## src/rtl/led_matrix_pkg.sv

```systemverilog
// Shared constants and types for the tricolour status LED colour-wheel fader.
// Contents: phase encodings (0..5 round the wheel), duty type, PWM and wheel limits.
// Imported by led_matrix_top and led_pwm_channel.
package led_matrix_pkg;

   localparam int DUTY_W = 8;
   typedef logic [DUTY_W-1:0] duty_t;
   typedef logic [2:0]        phase_t;

   // Wheel phases, named after which channels are full, rising (UP) or falling (DN)
   localparam phase_t PH_R_GUP = 3'd0;   // R full,  G rising
   localparam phase_t PH_RDN_G = 3'd1;   // R falling, G full
   localparam phase_t PH_G_BUP = 3'd2;   // G full,  B rising
   localparam phase_t PH_GDN_B = 3'd3;   // G falling, B full
   localparam phase_t PH_RUP_B = 3'd4;   // R rising, B full
   localparam phase_t PH_R_BDN = 3'd5;   // R full,  B falling

   localparam duty_t  PWM_MAX    = 8'd255;
   localparam phase_t PHASE_LAST = PH_R_BDN;

endpackage

```

## src/rtl/led_pwm_channel.sv

```systemverilog
// One PWM colour channel: shadow duty register, compare, registered active-low pin.
// Ports: clk/rst_n; pwm_cnt shared counter; load = period-boundary strobe;
//        target = duty to adopt at the boundary; led_n = active-low LED drive.
module led_pwm_channel
   import led_matrix_pkg::*;
(
   input  logic  clk,
   input  logic  rst_n,
   input  duty_t pwm_cnt,
   input  logic  load,
   input  duty_t target,
   output logic  led_n
);

   duty_t shadow;

   // Duty only changes on the last count of a period, so every 256-cycle
   // window is driven by a single, whole duty value.
   always_ff @(posedge clk or negedge rst_n) begin
      if (!rst_n) begin
         shadow <= '0;
         led_n  <= 1'b1;
      end else begin
         if (load) begin
            shadow <= target;
         end
         led_n <= !(pwm_cnt < shadow);
      end
   end

endmodule

```

## src/rtl/led_matrix_top.sv

```systemverilog
// Board status LED: fades an active-low RGB LED round a 6-phase colour wheel.
// Ports: OSC_CLK_IN single clock; RESET_ async active-low reset;
//        LED_R_/LED_G_/LED_B_ active-low LED pins (1 = off), registered.
module led_matrix_top
   import led_matrix_pkg::*;
#(
   parameter int PRESCALE = 16,   // oscillator cycles per wheel step, 1..65535
   parameter int PWM_BITS = 8     // PWM width; this revision supports 8 only
)
(
   input  logic OSC_CLK_IN,
   input  logic RESET_,
   output logic LED_R_,
   output logic LED_G_,
   output logic LED_B_
);

   logic [15:0]         pre_cnt;
   logic                tick;
   logic [PWM_BITS-1:0] step;
   phase_t              phase;
   logic [PWM_BITS-1:0] pwm_cnt;
   logic                load;
   duty_t               tgt_r;
   duty_t               tgt_g;
   duty_t               tgt_b;
   duty_t               up;
   duty_t               down;

   // Prescaler: counts 0..PRESCALE-1; with PRESCALE = 1 tick is constant high.
   assign tick = (pre_cnt == 16'(PRESCALE - 1));

   always_ff @(posedge OSC_CLK_IN or negedge RESET_) begin
      if (!RESET_) begin
         pre_cnt <= '0;
      end else if (tick) begin
         pre_cnt <= '0;
      end else begin
         pre_cnt <= pre_cnt + 16'd1;
      end
   end

   // Wheel sequencer: 256 steps per phase, phase wraps after PHASE_LAST.
   always_ff @(posedge OSC_CLK_IN or negedge RESET_) begin
      if (!RESET_) begin
         step  <= '0;
         phase <= PH_R_GUP;
      end else if (tick) begin
         if (step == PWM_MAX) begin
            step  <= '0;
            phase <= (phase == PHASE_LAST) ? PH_R_GUP : phase + 3'd1;
         end else begin
            step <= step + 8'd1;
         end
      end
   end

   // Free-running PWM counter; its final count is the shadow-load strobe.
   always_ff @(posedge OSC_CLK_IN or negedge RESET_) begin
      if (!RESET_) begin
         pwm_cnt <= '0;
      end else begin
         pwm_cnt <= pwm_cnt + 8'd1;
      end
   end

   assign load = (pwm_cnt == PWM_MAX);
   assign up   = step;
   assign down = PWM_MAX - step;

   // Target duty per phase. On a cycle where tick and load coincide the
   // shadows latch these pre-tick values; the new step shows next period.
   always_comb begin
      tgt_r = '0;
      tgt_g = '0;
      tgt_b = '0;
      case (phase)
         PH_R_GUP: begin tgt_r = PWM_MAX; tgt_g = up;      end
         PH_RDN_G: begin tgt_r = down;    tgt_g = PWM_MAX; end
         PH_G_BUP: begin tgt_g = PWM_MAX; tgt_b = up;      end
         PH_GDN_B: begin tgt_g = down;    tgt_b = PWM_MAX; end
         PH_RUP_B: begin tgt_r = up;      tgt_b = PWM_MAX; end
         PH_R_BDN: begin tgt_r = PWM_MAX; tgt_b = down;    end
         default:  begin tgt_r = '0;      tgt_g = '0;      end
      endcase
   end

   led_pwm_channel u_red (
      .clk     (OSC_CLK_IN),
      .rst_n   (RESET_),
      .pwm_cnt (pwm_cnt),
      .load    (load),
      .target  (tgt_r),
      .led_n   (LED_R_)
   );

   led_pwm_channel u_green (
      .clk     (OSC_CLK_IN),
      .rst_n   (RESET_),
      .pwm_cnt (pwm_cnt),
      .load    (load),
      .target  (tgt_g),
      .led_n   (LED_G_)
   );

   led_pwm_channel u_blue (
      .clk     (OSC_CLK_IN),
      .rst_n   (RESET_),
      .pwm_cnt (pwm_cnt),
      .load    (load),
      .target  (tgt_b),
      .led_n   (LED_B_)
   );

endmodule

```

## config.mk

```make
export PLATFORM = ihp-sg13g2
export DESIGN_NAME = led_matrix_top
export DESIGN_NICKNAME = d
export VERILOG_FILES = /design/src/rtl/led_matrix_pkg.sv /design/src/rtl/led_pwm_channel.sv /design/src/rtl/led_matrix_top.sv
export SDC_FILE = /design/constraint.sdc
export NUM_CORES = 1
export LEC_CHECK = 0
export ABC_AREA = 1
export BUFFER_PORTS_ARGS = -buffer_cell sg13g2_buf_1
export CAP_MARGIN = 20
export CORE_MARGIN = 35
export CORE_UTILIZATION = 60
export DETAILED_ROUTE_END_ITERATION = 12
export GPL_ROUTABILITY_DRIVEN = 0
export GPL_TIMING_DRIVEN = 0
export PLACE_DENSITY = 0.86
export SYNTH_ARGS = -nofsm -noshare
export SYNTH_HDL_FRONTEND = slang
export SYNTH_SLANG_ARGS = --single-unit
```

## constraint.sdc

```tcl
create_clock -name OSC_CLK_IN -period 1.5 [get_ports OSC_CLK_IN]
set_input_delay 0.15 -clock OSC_CLK_IN [delete_from_list [all_inputs] [get_ports OSC_CLK_IN]]
set_output_delay 0.15 -clock OSC_CLK_IN [all_outputs]
set_load 0.01 [all_outputs]
```

==> results of run 1 <==
==> metal layers <==
layer,GRT usage (%),vias to the layer above
Metal3,6.98,85
Metal5,0,-
Metal2,10.5,1160
Metal1,-,1367
Metal4,0.0156,4
==> repair_timing <==
| item | 4_1_cts | 5_1_grt |
|---|---|---|
| setup endpoints to repair | 31 | 16 |
| pin swaps | 3 | 12 |
| hold endpoints to repair | 0 | 0 |
| setup buffers | 6 | 10 |
| gates resized for setup | 8 | 12 |
==> worst max path at each step <==
stage | start | to | slack [ps] | cells past startpoint
6_report | pre_cnt[1] | step[6] | 80 | 9
2_1_floorplan | pre_cnt[0] | pre_cnt[15] | 150 | 8
3_5_place_dp | pwm_cnt[2] | u_blue.shadow[1] | -280 | 11
4_1_cts | step[0] | phase[2] | 10 | 8
5_1_grt | pre_cnt[1] | step[6] | -60 | 9
3_3_place_gp | RESET_ | pwm_cnt[0] | -310 | 1
==> power groups by stage <==
| stage | clock, uW | combinational [uW] | sequential (uW) |
|---|---|---|---|
| finish | 1240 | 27.0 | 2220 |
| global route | 1320 | 29.6 | 2220 |
| CTS | 1260 | 27.4 | 2210 |
| detailed placement | 0 | 27.3 | 2240 |
| global placement | 0 | 20.1 | 2240 |
| floorplan | 0 | 0.0321 | 2240 |
==> flip-flops by register name, summed over array words and instances (netlist names) <==
| signal | flops |
|---|---|
| u_green.led_n | 1 |
| pre_cnt | 16 |
| u_red.shadow | 8 |
| step | 8 |
| u_red.led_n | 1 |
| u_blue.led_n | 1 |
| u_green.shadow | 8 |
| u_blue.shadow | 8 |
| pwm_cnt | 8 |
| phase | 3 |
==> logic make-up after synthesis <==
family	Yosys count	share of synthesized area, %
buf+inv	70	7.17
compound gates	80	13.5
xor+xnor	22	5.69
flops	62	54.1
simple gates	131	19.6
==> cell type report <==
| type | instances | area share (%) |
|---|---|---|
| Buffer | 11 | 1.53 |
| Timing Repair Buffer | 40 | 4.83 |
| Clock buffer | 17 | 6.14 |
| Inverter | 59 | 5.09 |
| Multi-Input combinational cell | 233 | 34.5 |
| Sequential cell | 62 | 47.7 |
| Clock inverter | 2 | 0.171 |
==> synth_stat cells, drive strengths merged <==
cell type	count
a21oi	9
a22oi	18
and2	1
and3	2
buf	11
dfrbpq	62
inv	59
nand2	60
nand3	26
nand3b	2
nand4	3
nor2	24
nor2b	2
nor3	10
nor4	1
o21ai	53
xnor2	19
xor2	3
==> per-stage QoR <==
stage | area, sq um | util (%) | setup slack [ps] | std cells
global route | 6380 | 72.9 | -60.9 | 424
finish | 6380 | 72.9 | 75.5 | 424
detailed placement | 5790 | 66.1 | -277 | 389
floorplan | 5620 | - | 146 | 365
CTS | 6260 | 71.6 | 11.1 | 414
global placement | 5640 | 64.5 | -309 | 369
==> placed cells by master, fill, tap and decap left out, drive strengths merged, types with 10 or more instances in the layout <==
cell,n
o21ai,53
a22oi,18
nand3,26
inv,61
nor2,24
nor3,10
buf,68
xnor2,19
nand2,60
dfrbpq,62
==> flow_metrics.env, run 1 <==
export IMPL_p_int_uw=3030
export IMPL_rrSetupSlack_ps=80
export IMPL_arrival_ps=1630
export IMPL_cts_sinks=62
export IMPL_drc=0
export IMPL_cts_htree_levels=4
export IMPL_wl_metal4_um=367
export IMPL_worst_path_max_delay_cell="nand3_1"
export IMPL_p_leak_uw=0.188
export IMPL_finalWirelength_mm=9.00
export IMPL_wl_metal2_mm=4.92
export IMPL_timing_final_crit_share_pct=95.0
export IMPL_dr_max_layer_used="Metal5"
export IMPL_peakVddDrop_uv=6960
export IMPL_clkSlewWorstSetupHoldPaths_ps=30
export IMPL_route_metal3_wl_mm=3.70
export IMPL_required_ps=1700
export IMPL_seq_power_share_pct=63.6
export IMPL_grt_overflow=0
export IMPL_coreArea_sq_mm=0.00875
export IMPL_die_area_sq_mm=0.0278
export IMPL_p_clk_share_pct=35.6
export IMPL_tapCellCount=0
export IMPL_worstPathCellList="nand2_2 -> nor3_2 -> nand3_1 -> nor3_2 -> nand2_1 -> nor2_2 -> nand2_1 -> nor2_1 -> xnor2_1"
export IMPL_mappedNetlistArea_sq_mm=0.00562
export IMPL_synth_area_leaders="dfrbpq_1 (54%), o21ai_1 (8.6%), nand2_1 (7.6%), inv_1 (5.7%), xnor2_1 (4.9%)"
export IMPL_setup_viol_count_final=0
export IMPL_switching_share_pct=13.2
export IMPL_ys_ff_latch=62
export IMPL_dp_hpwl_mm=6.36
export IMPL_synth_top_area_cell="dfrbpq_1"
export IMPL_num_antenna_cells=0
export IMPL_relSlewSlack_pct=81.7
export IMPL_r2r_end="step[6]"
export IMPL_cpLargestDelayFamily="simple AND/OR/NAND/NOR gates"
export IMPL_max_freq_mhz=702
export IMPL_numCtsBuffers=17
export IMPL_crit_type="reg -> reg"
export IMPL_regArea_sq_mm=0.00305
export IMPL_multi_input_area_sq_mm=0.00220
export IMPL_synth_area_per_cell_sq_um=15.4
export IMPL_yosys_warnings=1
export IMPL_clk_latency_ps=330
export IMPL_cts_tree="done"
export IMPL_rr_startpoint="pre_cnt[1]"
export IMPL_start_util_pct=64.2
export IMPL_vias=2616
export IMPL_netlist_area_leader_share_pct=54.1
export IMPL_grt_max_degree=17
export IMPL_syn_inst=365
export IMPL_p_switching_uw=459
export IMPL_max_cap_violations=0
export IMPL_drv_fanout=1
export IMPL_synth_cell_types=21
export IMPL_viasPerCell=6.17
export IMPL_slowest_delay_ps=200
export IMPL_grt_pass1_vias=2407
export IMPL_worstHoldEndpoint="pre_cnt[0]"
export IMPL_rows=24
export IMPL_worstRegToRegCells=9
export IMPL_drt_iter0_markers=178
export IMPL_hold_viol=0
export IMPL_hp_class="reg -> reg"
export IMPL_fin_tns_setup_ps=0
export IMPL_port_buffers=4
export IMPL_outcome="finished with violations"
export IMPL_drv_slew=0
export IMPL_grt_usage_pct=4.28
export IMPL_grt_pass1_wl_mm=14.0
export IMPL_crit_path_max_fanout=5
export IMPL_postCtsHoldBufs=0
export IMPL_drtAntennaViolNets=0
export IMPL_routedWlPerCell_um=21.2
export IMPL_dieHeight_um=167
export IMPL_combPwrFrac_pct=0.8
export IMPL_worstHoldStart="pre_cnt[0]"
export IMPL_fin_nets=426
export IMPL_violations="max-fanout violations"
export IMPL_endpoint_kind="flop"
export IMPL_p_per_area_mw_per_mm2=546
export IMPL_die_x_um=167
export IMPL_nFillCells=383
export IMPL_critPathBufInv=0
export IMPL_cts_max_path_buffers=2
export IMPL_drtPass1Iterations=4
export IMPL_root_buffer="buf_4"
export IMPL_fin_hold_ws_ps=258
export IMPL_syn_nets=367
export IMPL_crit_path_start_kind="flop"
export IMPL_pin_count=5
export IMPL_tightest_slew_ps=458
export IMPL_fin_worst_skew_ps=8.01
export IMPL_area_growth_pct=13.7
export IMPL_antenna_found_initial=0
export IMPL_synth_seq_area_share_pct=54.1
export IMPL_drive_gt1_share_pct=9.91
export IMPL_rsz0062_at_grt="yes"
export IMPL_power_uw=3490
export IMPL_layout_min_cycle_time_ps=1420
export IMPL_whs_path_depth=1
No activity file was read; power rests on OpenSTA's default activity.
==> run 2: changes to the inputs <==
--- a/config.mk
+++ b/config.mk
@@ -16,4 +16,6 @@
 export PLACE_DENSITY = 0.86
 export SYNTH_ARGS = -nofsm -noshare
 export SYNTH_HDL_FRONTEND = slang
+export SYNTH_HIERARCHICAL = 1
 export SYNTH_SLANG_ARGS = --single-unit
+export TNS_END_PERCENT = 100
==> flow_metrics.env, run 2 <==
export IMPL_layout_common_cells="nand2_1 (80), dfrbpq_1 (57), inv_1 (49)"
export IMPL_synth_compound_area_share_pct=11.1
export IMPL_dieHeight_um=169
export IMPL_dp_cells=415
export IMPL_pin_count=5
export IMPL_place_ws_ps=-341
export IMPL_crit_type="reg -> reg"
export IMPL_grt_overflow=0
export IMPL_clk_latency_ps=330
export IMPL_nFillCells=413
export IMPL_cts_max_path_buffers=2
export IMPL_synthSimpleGateAreaFrac_pct=23.4
export IMPL_port_buffers=4
export IMPL_seq_power_share_pct=63.3
export IMPL_relSlewSlack_pct=81.1
export IMPL_cts_sinks=62
export IMPL_syn_nets=391
export IMPL_wl_metal4_um=376
export IMPL_placed_cell_area_sq_mm=0.00608
export IMPL_outcome="finished with violations"
export IMPL_fin_nets=448
export IMPL_top_register="pre_cnt"
export IMPL_synthTopCellsByCount="nand2_1 (82), dfrbpq_1 (62), inv_1 (47), o21ai_1 (47), nand3_1 (20)"
export IMPL_grt_max_degree=17
export IMPL_die_x_um=169
export IMPL_endpoint_kind="flop"
export IMPL_grt_pass1_vias=2575
export IMPL_regArea_sq_mm=0.00305
export IMPL_synth_seq_area_share_pct=51.6
export IMPL_hp_class="in -> async"
export IMPL_layout_min_cycle_time_ps=1470
export IMPL_vias=2666
export IMPL_grt_pass1_wl_mm=15.3
export IMPL_p_switching_uw=473
export IMPL_routedWlPerCell_um=20.8
export IMPL_viasPerCell=5.98
export IMPL_numCtsBuffers=17
export IMPL_num_antenna_cells=0
export IMPL_start_util_pct=63.0
export IMPL_timing_final_crit_share_pct=97.8
export IMPL_switching_share_pct=13.5
export IMPL_fin_worst_skew_ps=8.23
export IMPL_synth_area_leaders="dfrbpq_1 (52%), nand2_1 (10%), o21ai_1 (7.2%), xnor2_1 (4.7%), inv_1 (4.3%)"
export IMPL_drive_gt1_share_pct=13.7
export IMPL_synthXorXnorAreaFrac_pct=6.16
export IMPL_final_critical_path_setup_slack_ps=32.5
export IMPL_synth_cell_types=23
export IMPL_yosysMostFrequentCell="nand2_1"
export IMPL_drv_slew=0
export IMPL_combPwrFrac_pct=0.8
export IMPL_antenna_found_initial=0
export IMPL_drc=0
export IMPL_coreArea_sq_mm=0.00934
export IMPL_mappedNetlistArea_sq_mm=0.00589
export IMPL_design_area_sq_mm=0.00664
export IMPL_max_freq_mhz=681
export IMPL_grt_usage_pct=4.58
export IMPL_synth_comb_area_leader="simple AND/OR/NAND/NOR gates"
export IMPL_hold_viol=0
export IMPL_synth_top_area_cell="dfrbpq_1"
export IMPL_drv_fanout=1
export IMPL_setup_viol_count_final=0
export IMPL_p_leak_uw=0.213
export IMPL_peakVddDrop_uv=3350
export IMPL_max_cap_violations=0
export IMPL_clkSlewWorstSetupHoldPaths_ps=30
export IMPL_tightest_slew_ps=475
export IMPL_finalWirelength_mm=9.30
export IMPL_layout_commonest_cell="nand2_1"
export IMPL_dp_hpwl_mm=6.73
export IMPL_p_per_area_mw_per_mm2=527
export IMPL_cts_tree="done"
export IMPL_drt_iter0_markers=145
export IMPL_p_int_uw=3030
export IMPL_rows=25
export IMPL_drtAntennaViolNets=0
export IMPL_arrival_ps=1680
export IMPL_synth_mux_area_share_pct=0.924
export IMPL_crit_path_max_fanout=6
export IMPL_multi_input_area_sq_mm=0.00249
export IMPL_required_ps=1710
export IMPL_yosys_warnings=6
export IMPL_syn_inst=389
export IMPL_violations="max-fanout violations"
export IMPL_largest_reg_flops=16
export IMPL_die_area_sq_mm=0.0286
export IMPL_synth_main_ff_cell="dfrbpq_1"
export IMPL_synth_area_per_cell_sq_um=15.1
export IMPL_wl_metal2_mm=4.96
export IMPL_route_metal3_wl_mm=3.96
export IMPL_cts_htree_levels=4
export IMPL_rsz0062_at_grt="yes"
export IMPL_netlist_area_leader_share_pct=51.6
export IMPL_root_buffer="buf_4"
export IMPL_crit_path_start_kind="flop"
export IMPL_p_clk_share_pct=35.9
export IMPL_ys_ff_latch=62
export IMPL_area_growth_pct=12.8
export IMPL_tapCellCount=0
export IMPL_drtPass1Iterations=4
export IMPL_fin_cells=446
[run 2: cell types whose count changed after synthesis, moves of 4 or more]
cell      before  now
o21ai_1       53   47
nand3_1       26   20
nor2_2         0   12
inv_4          0    9
nor2b_1        2    6
nand2_1       59   82
nor2_1        24   19
a21oi_1        9   18
a22oi_1       18    6
inv_1         59   47
nand2b_1       0    6
[run 2: worst max-delay path, stage by stage (launching register included)]
cell,delay [ps]
dfrbpq_2,200
nand2_2,70
nor3_2,180
nand4_1,190
nor3_2,170
nand4_1,110
buf_2,120
nor3_2,140
nand3_1,110
nand2_1,50
[run 2: stage by stage]
stage               util [%]  setup TNS [ps]  hold WS [ps]  power, uW
global placement        63.4          -22730           268       2260
finish                  71.1               0           201       3500
CTS                     70.1               0           189       3520
floorplan                  -               0           247       2240
global route            71.1            -274           198       3600
detailed placement      65.1           -5620           278       2260
[run 2: area by class of cell]
class / instances / share of cell area [%]
inverter: 56 / 5.32
multi-input combinational: 264 / 37.5
timing repair buffer: 38 / 4.45
clock inverter: 2 / 0.164
clock buffer: 17 / 5.90
sequential: 62 / 45.8
buffer: 7 / 0.765
[run 2: cells by family (layout without fill, tap and decap cells)]
kind of cell / after synthesis / in the layout
AOI/OAI and AO/OA: 71 / 71
muxes: 3 / 3
xor gates and xnor gates: 25 / 25
DFF: 62 / 62
buffers and inverters: 63 / 120
and+or+nand+nor: 165 / 165
[run 2: worst paths after layout]
| path | startpoint | to | slack [ps] | cells after the start |
|---|---|---|---|---|
| setup reg to reg | pre_cnt[0] | pre_cnt[15] | 30 | 9 |
| setup / recovery | pre_cnt[0] | pre_cnt[15] | 30 | 9 |
| max in group asynchronous | RESET_ | pre_cnt[3] | 790 | 4 |
| min in group OSC_CLK_IN | pre_cnt[0] | pre_cnt[0] | 260 | 1 |
| hold reg to reg | pre_cnt[0] | pre_cnt[0] | 260 | 1 |
| hold / removal | RESET_ | u_red/shadow[1] | 200 | 2 |
[run 2: routing by layer]
layer / vias to the layer above / track usage, % / part of all wire [%]
Metal1: 1418 / - / -
Metal2: 1175 / 11.9 / 53
Metal3: 73 / 6.98 / 43
Metal4: 0 / 0 / 4.0
Metal5: - / 0 / 0
[run 2: what timing repair did]
| item | 4_1_cts | 5_1_grt |
|---|---|---|
| resized for setup | 7 | 12 |
| endpoints found under the setup margin | 28 | 27 |
| setup buffers | 6 | 6 |
| pin swaps | 3 | 9 |
| hold buffers | 0 | 0 |
[run 2: power by group through the flow]
stage | clock [uW] | combinational, uW | sequential [uW]
detailed placement | 0 | 27.9 | 2240
global placement | 0 | 19.9 | 2240
CTS | 1280 | 28.1 | 2210
finish | 1260 | 27.7 | 2220
floorplan | 0 | 0.0379 | 2240
global route | 1360 | 30.3 | 2220
==> run 3: changes to the inputs <==
--- a/config.mk
+++ b/config.mk
@@ -9,11 +9,11 @@
 export BUFFER_PORTS_ARGS = -buffer_cell sg13g2_buf_1
 export CAP_MARGIN = 20
 export CORE_MARGIN = 35
-export CORE_UTILIZATION = 60
+export CORE_UTILIZATION = 56
 export DETAILED_ROUTE_END_ITERATION = 12
 export GPL_ROUTABILITY_DRIVEN = 0
 export GPL_TIMING_DRIVEN = 0
-export PLACE_DENSITY = 0.86
+export PLACE_DENSITY = 0.84
 export SYNTH_ARGS = -nofsm -noshare
 export SYNTH_HDL_FRONTEND = slang
 export SYNTH_HIERARCHICAL = 1
==> constraint.sdc (replaced) <==
create_clock -name OSC_CLK_IN -period 1.2 [get_ports OSC_CLK_IN]
set_input_delay 0.12 -clock OSC_CLK_IN [delete_from_list [all_inputs] [get_ports OSC_CLK_IN]]
set_output_delay 0.12 -clock OSC_CLK_IN [all_outputs]
set_load 0.01 [all_outputs]
==> flow_metrics.env, run 3 (same netlist as run 2, synthesis figures left out) <==
export IMPL_grt_pass1_wl_mm=16.0
export IMPL_hold_viol=0
export IMPL_rows=26
export IMPL_fin_worst_skew_ps=5.22
export IMPL_postCtsHoldBufs=0
export IMPL_drc=0
export IMPL_final_critical_path_setup_slack_ps=-129
export IMPL_die_area_sq_mm=0.0298
export IMPL_grt_usage_pct=4.68
export IMPL_wl_metal4_um=738
export IMPL_route_metal3_wl_mm=4.25
export IMPL_crit_path_start_kind="flop"
export IMPL_cts_sinks=62
export IMPL_rsz0062_at_grt="yes"
export IMPL_finalWirelength_mm=10.9
export IMPL_layout_min_cycle_time_ps=1330
export IMPL_place_ws_ps=-420
export IMPL_wl_metal2_mm=5.86
export IMPL_start_util_pct=58.6
export IMPL_p_leak_uw=0.236
export IMPL_die_x_um=173
export IMPL_rr_startpoint="pre_cnt[0]"
export IMPL_pin_count=5
export IMPL_max_cap_violations=0
export IMPL_num_antenna_cells=0
export IMPL_timing_final_crit_share_pct=111
export IMPL_drtAntennaViolNets=0
export IMPL_top_register="pre_cnt"
export IMPL_drv_slew=0
export IMPL_rrSetupSlack_ps=-130
export IMPL_drv_fanout=1
export IMPL_tightest_slew_ps=321
export IMPL_layout_common_cells="buf_1 (72), nand2_1 (69), dfrbpq_1 (54)"
export IMPL_clkSlewWorstSetupHoldPaths_ps=30
export IMPL_worstRegToRegCells=8
export IMPL_hp_class="in -> async"
export IMPL_required_ps=1400
export IMPL_clk_latency_ps=330
export IMPL_vias=2905
export IMPL_grt_max_degree=17
export IMPL_max_freq_mhz=753
export IMPL_fin_cells=493
export IMPL_relSlewSlack_pct=87.2
export IMPL_tapCellCount=0
export IMPL_dp_hpwl_mm=6.70
export IMPL_fin_nets=482
export IMPL_outcome="finished with violations"
export IMPL_r2r_end="pre_cnt[14]"
export IMPL_setup_viol_count_final=15
export IMPL_p_per_area_mw_per_mm2=620
export IMPL_cts_htree_levels=4
export IMPL_cts_max_path_buffers=2
export IMPL_largest_reg_flops=16
export IMPL_coreArea_sq_mm=0.0100
export IMPL_dieHeight_um=173
export IMPL_viasPerCell=5.89
export IMPL_arrival_ps=1530
export IMPL_root_buffer="buf_4"
export IMPL_dp_cells=414
export IMPL_routedWlPerCell_um=22.0
export IMPL_port_buffers=4
export IMPL_numCtsBuffers=17
export IMPL_grt_pass1_vias=2669
export IMPL_area_growth_pct=24.7
export IMPL_drive_gt1_share_pct=19.1
export IMPL_drt_iter0_markers=187
export IMPL_crit_type="reg -> reg"
export IMPL_cts_tree="done"
export IMPL_nFillCells=390
export IMPL_crit_path_max_fanout=4
export IMPL_violations="max-fanout violations, negative setup slack"
export IMPL_layout_commonest_cell="buf_1"
export IMPL_peakVddDrop_uv=5140
export IMPL_drtPass1Iterations=4
export IMPL_endpoint_kind="flop"
export IMPL_antenna_found_initial=0
export IMPL_grt_overflow=0
export IMPL_power_uw=4550
==> run 3: cell count changes in the layout (fill, tap and decap cells not counted), sizes merged <==
cell	change
buf	+47
==> run 3: layout make-up <==
cell class / count / area (sq um) / share of cell area (%)
sequential: 62 / 3050 / 41.6
multi-input combinational: 264 / 2550 / 34.7
timing repair buffer: 73 / 731 / 9.96
clock buffer: 30 / 486 / 6.62
inverter: 56 / 359 / 4.89
buffer: 6 / 160 / 2.17
clock inverter: 2 / 10.9 / 0.148
==> run 3: where the power goes <==
part | total [uW] | internal (uW) | switching (uW)
clock network | 1740 | 1130 | 615
logic | 35.1 | 5.39 | 29.6
registers | 2770 | 2770 | 0
==> run 3: timing repair <==
item / 4_1_cts / 5_1_grt
pin swaps: 14 / 19
endpoints found under the setup margin: 38 / 38
setup buffers: 49 / 13
gates cloned: 0 / 0
gates resized for setup: 29 / 18
==> run 3: worst max path at each step <==
stage,from,to,cells after the start
floorplan,pre_cnt[0],pre_cnt[15],8
global placement,RESET_,pre_cnt[1],1
detailed placement,pwm_cnt[2],u_red/shadow[3],10
CTS,pre_cnt[1],step[4],8
global route,pre_cnt[0],pre_cnt[14],8
finish,pre_cnt[0],pre_cnt[14],8
==> run 3: critical path, cell delays in order, from the launching register on <==
cell      delay, ps
dfrbpq_2        190
nand2_2          60
nor3_2          160
nand4_1         170
nor3_2          110
nand4_1         110
buf_2           120
nor3_2          150
xor2_1          140
==> run 3: per-stage QoR <==
| step | cell area, sq um | hold slack (ps) | utilization, % | setup TNS (ps) |
|---|---|---|---|---|
| after CTS | 7150 | 152 | 71.1 | -1090 |
| final | 7340 | 168 | 73.1 | -943 |
| after global routing | 7340 | 162 | 73.1 | -3680 |
| after floorplan | 6010 | 217 | - | -2420 |
| after global placement | 6040 | 249 | 60.1 | -44610 |
| after detailed placement | 6200 | 254 | 61.7 | -10400 |
==> run 3: metal layers <==
metal	vias up	share of wire, %	global-route usage (%)
Metal4	2	6.8	0
Metal3	126	39	7.11
Metal5	-	0.064	0
Metal1	1492	-	-
Metal2	1285	54	12.1
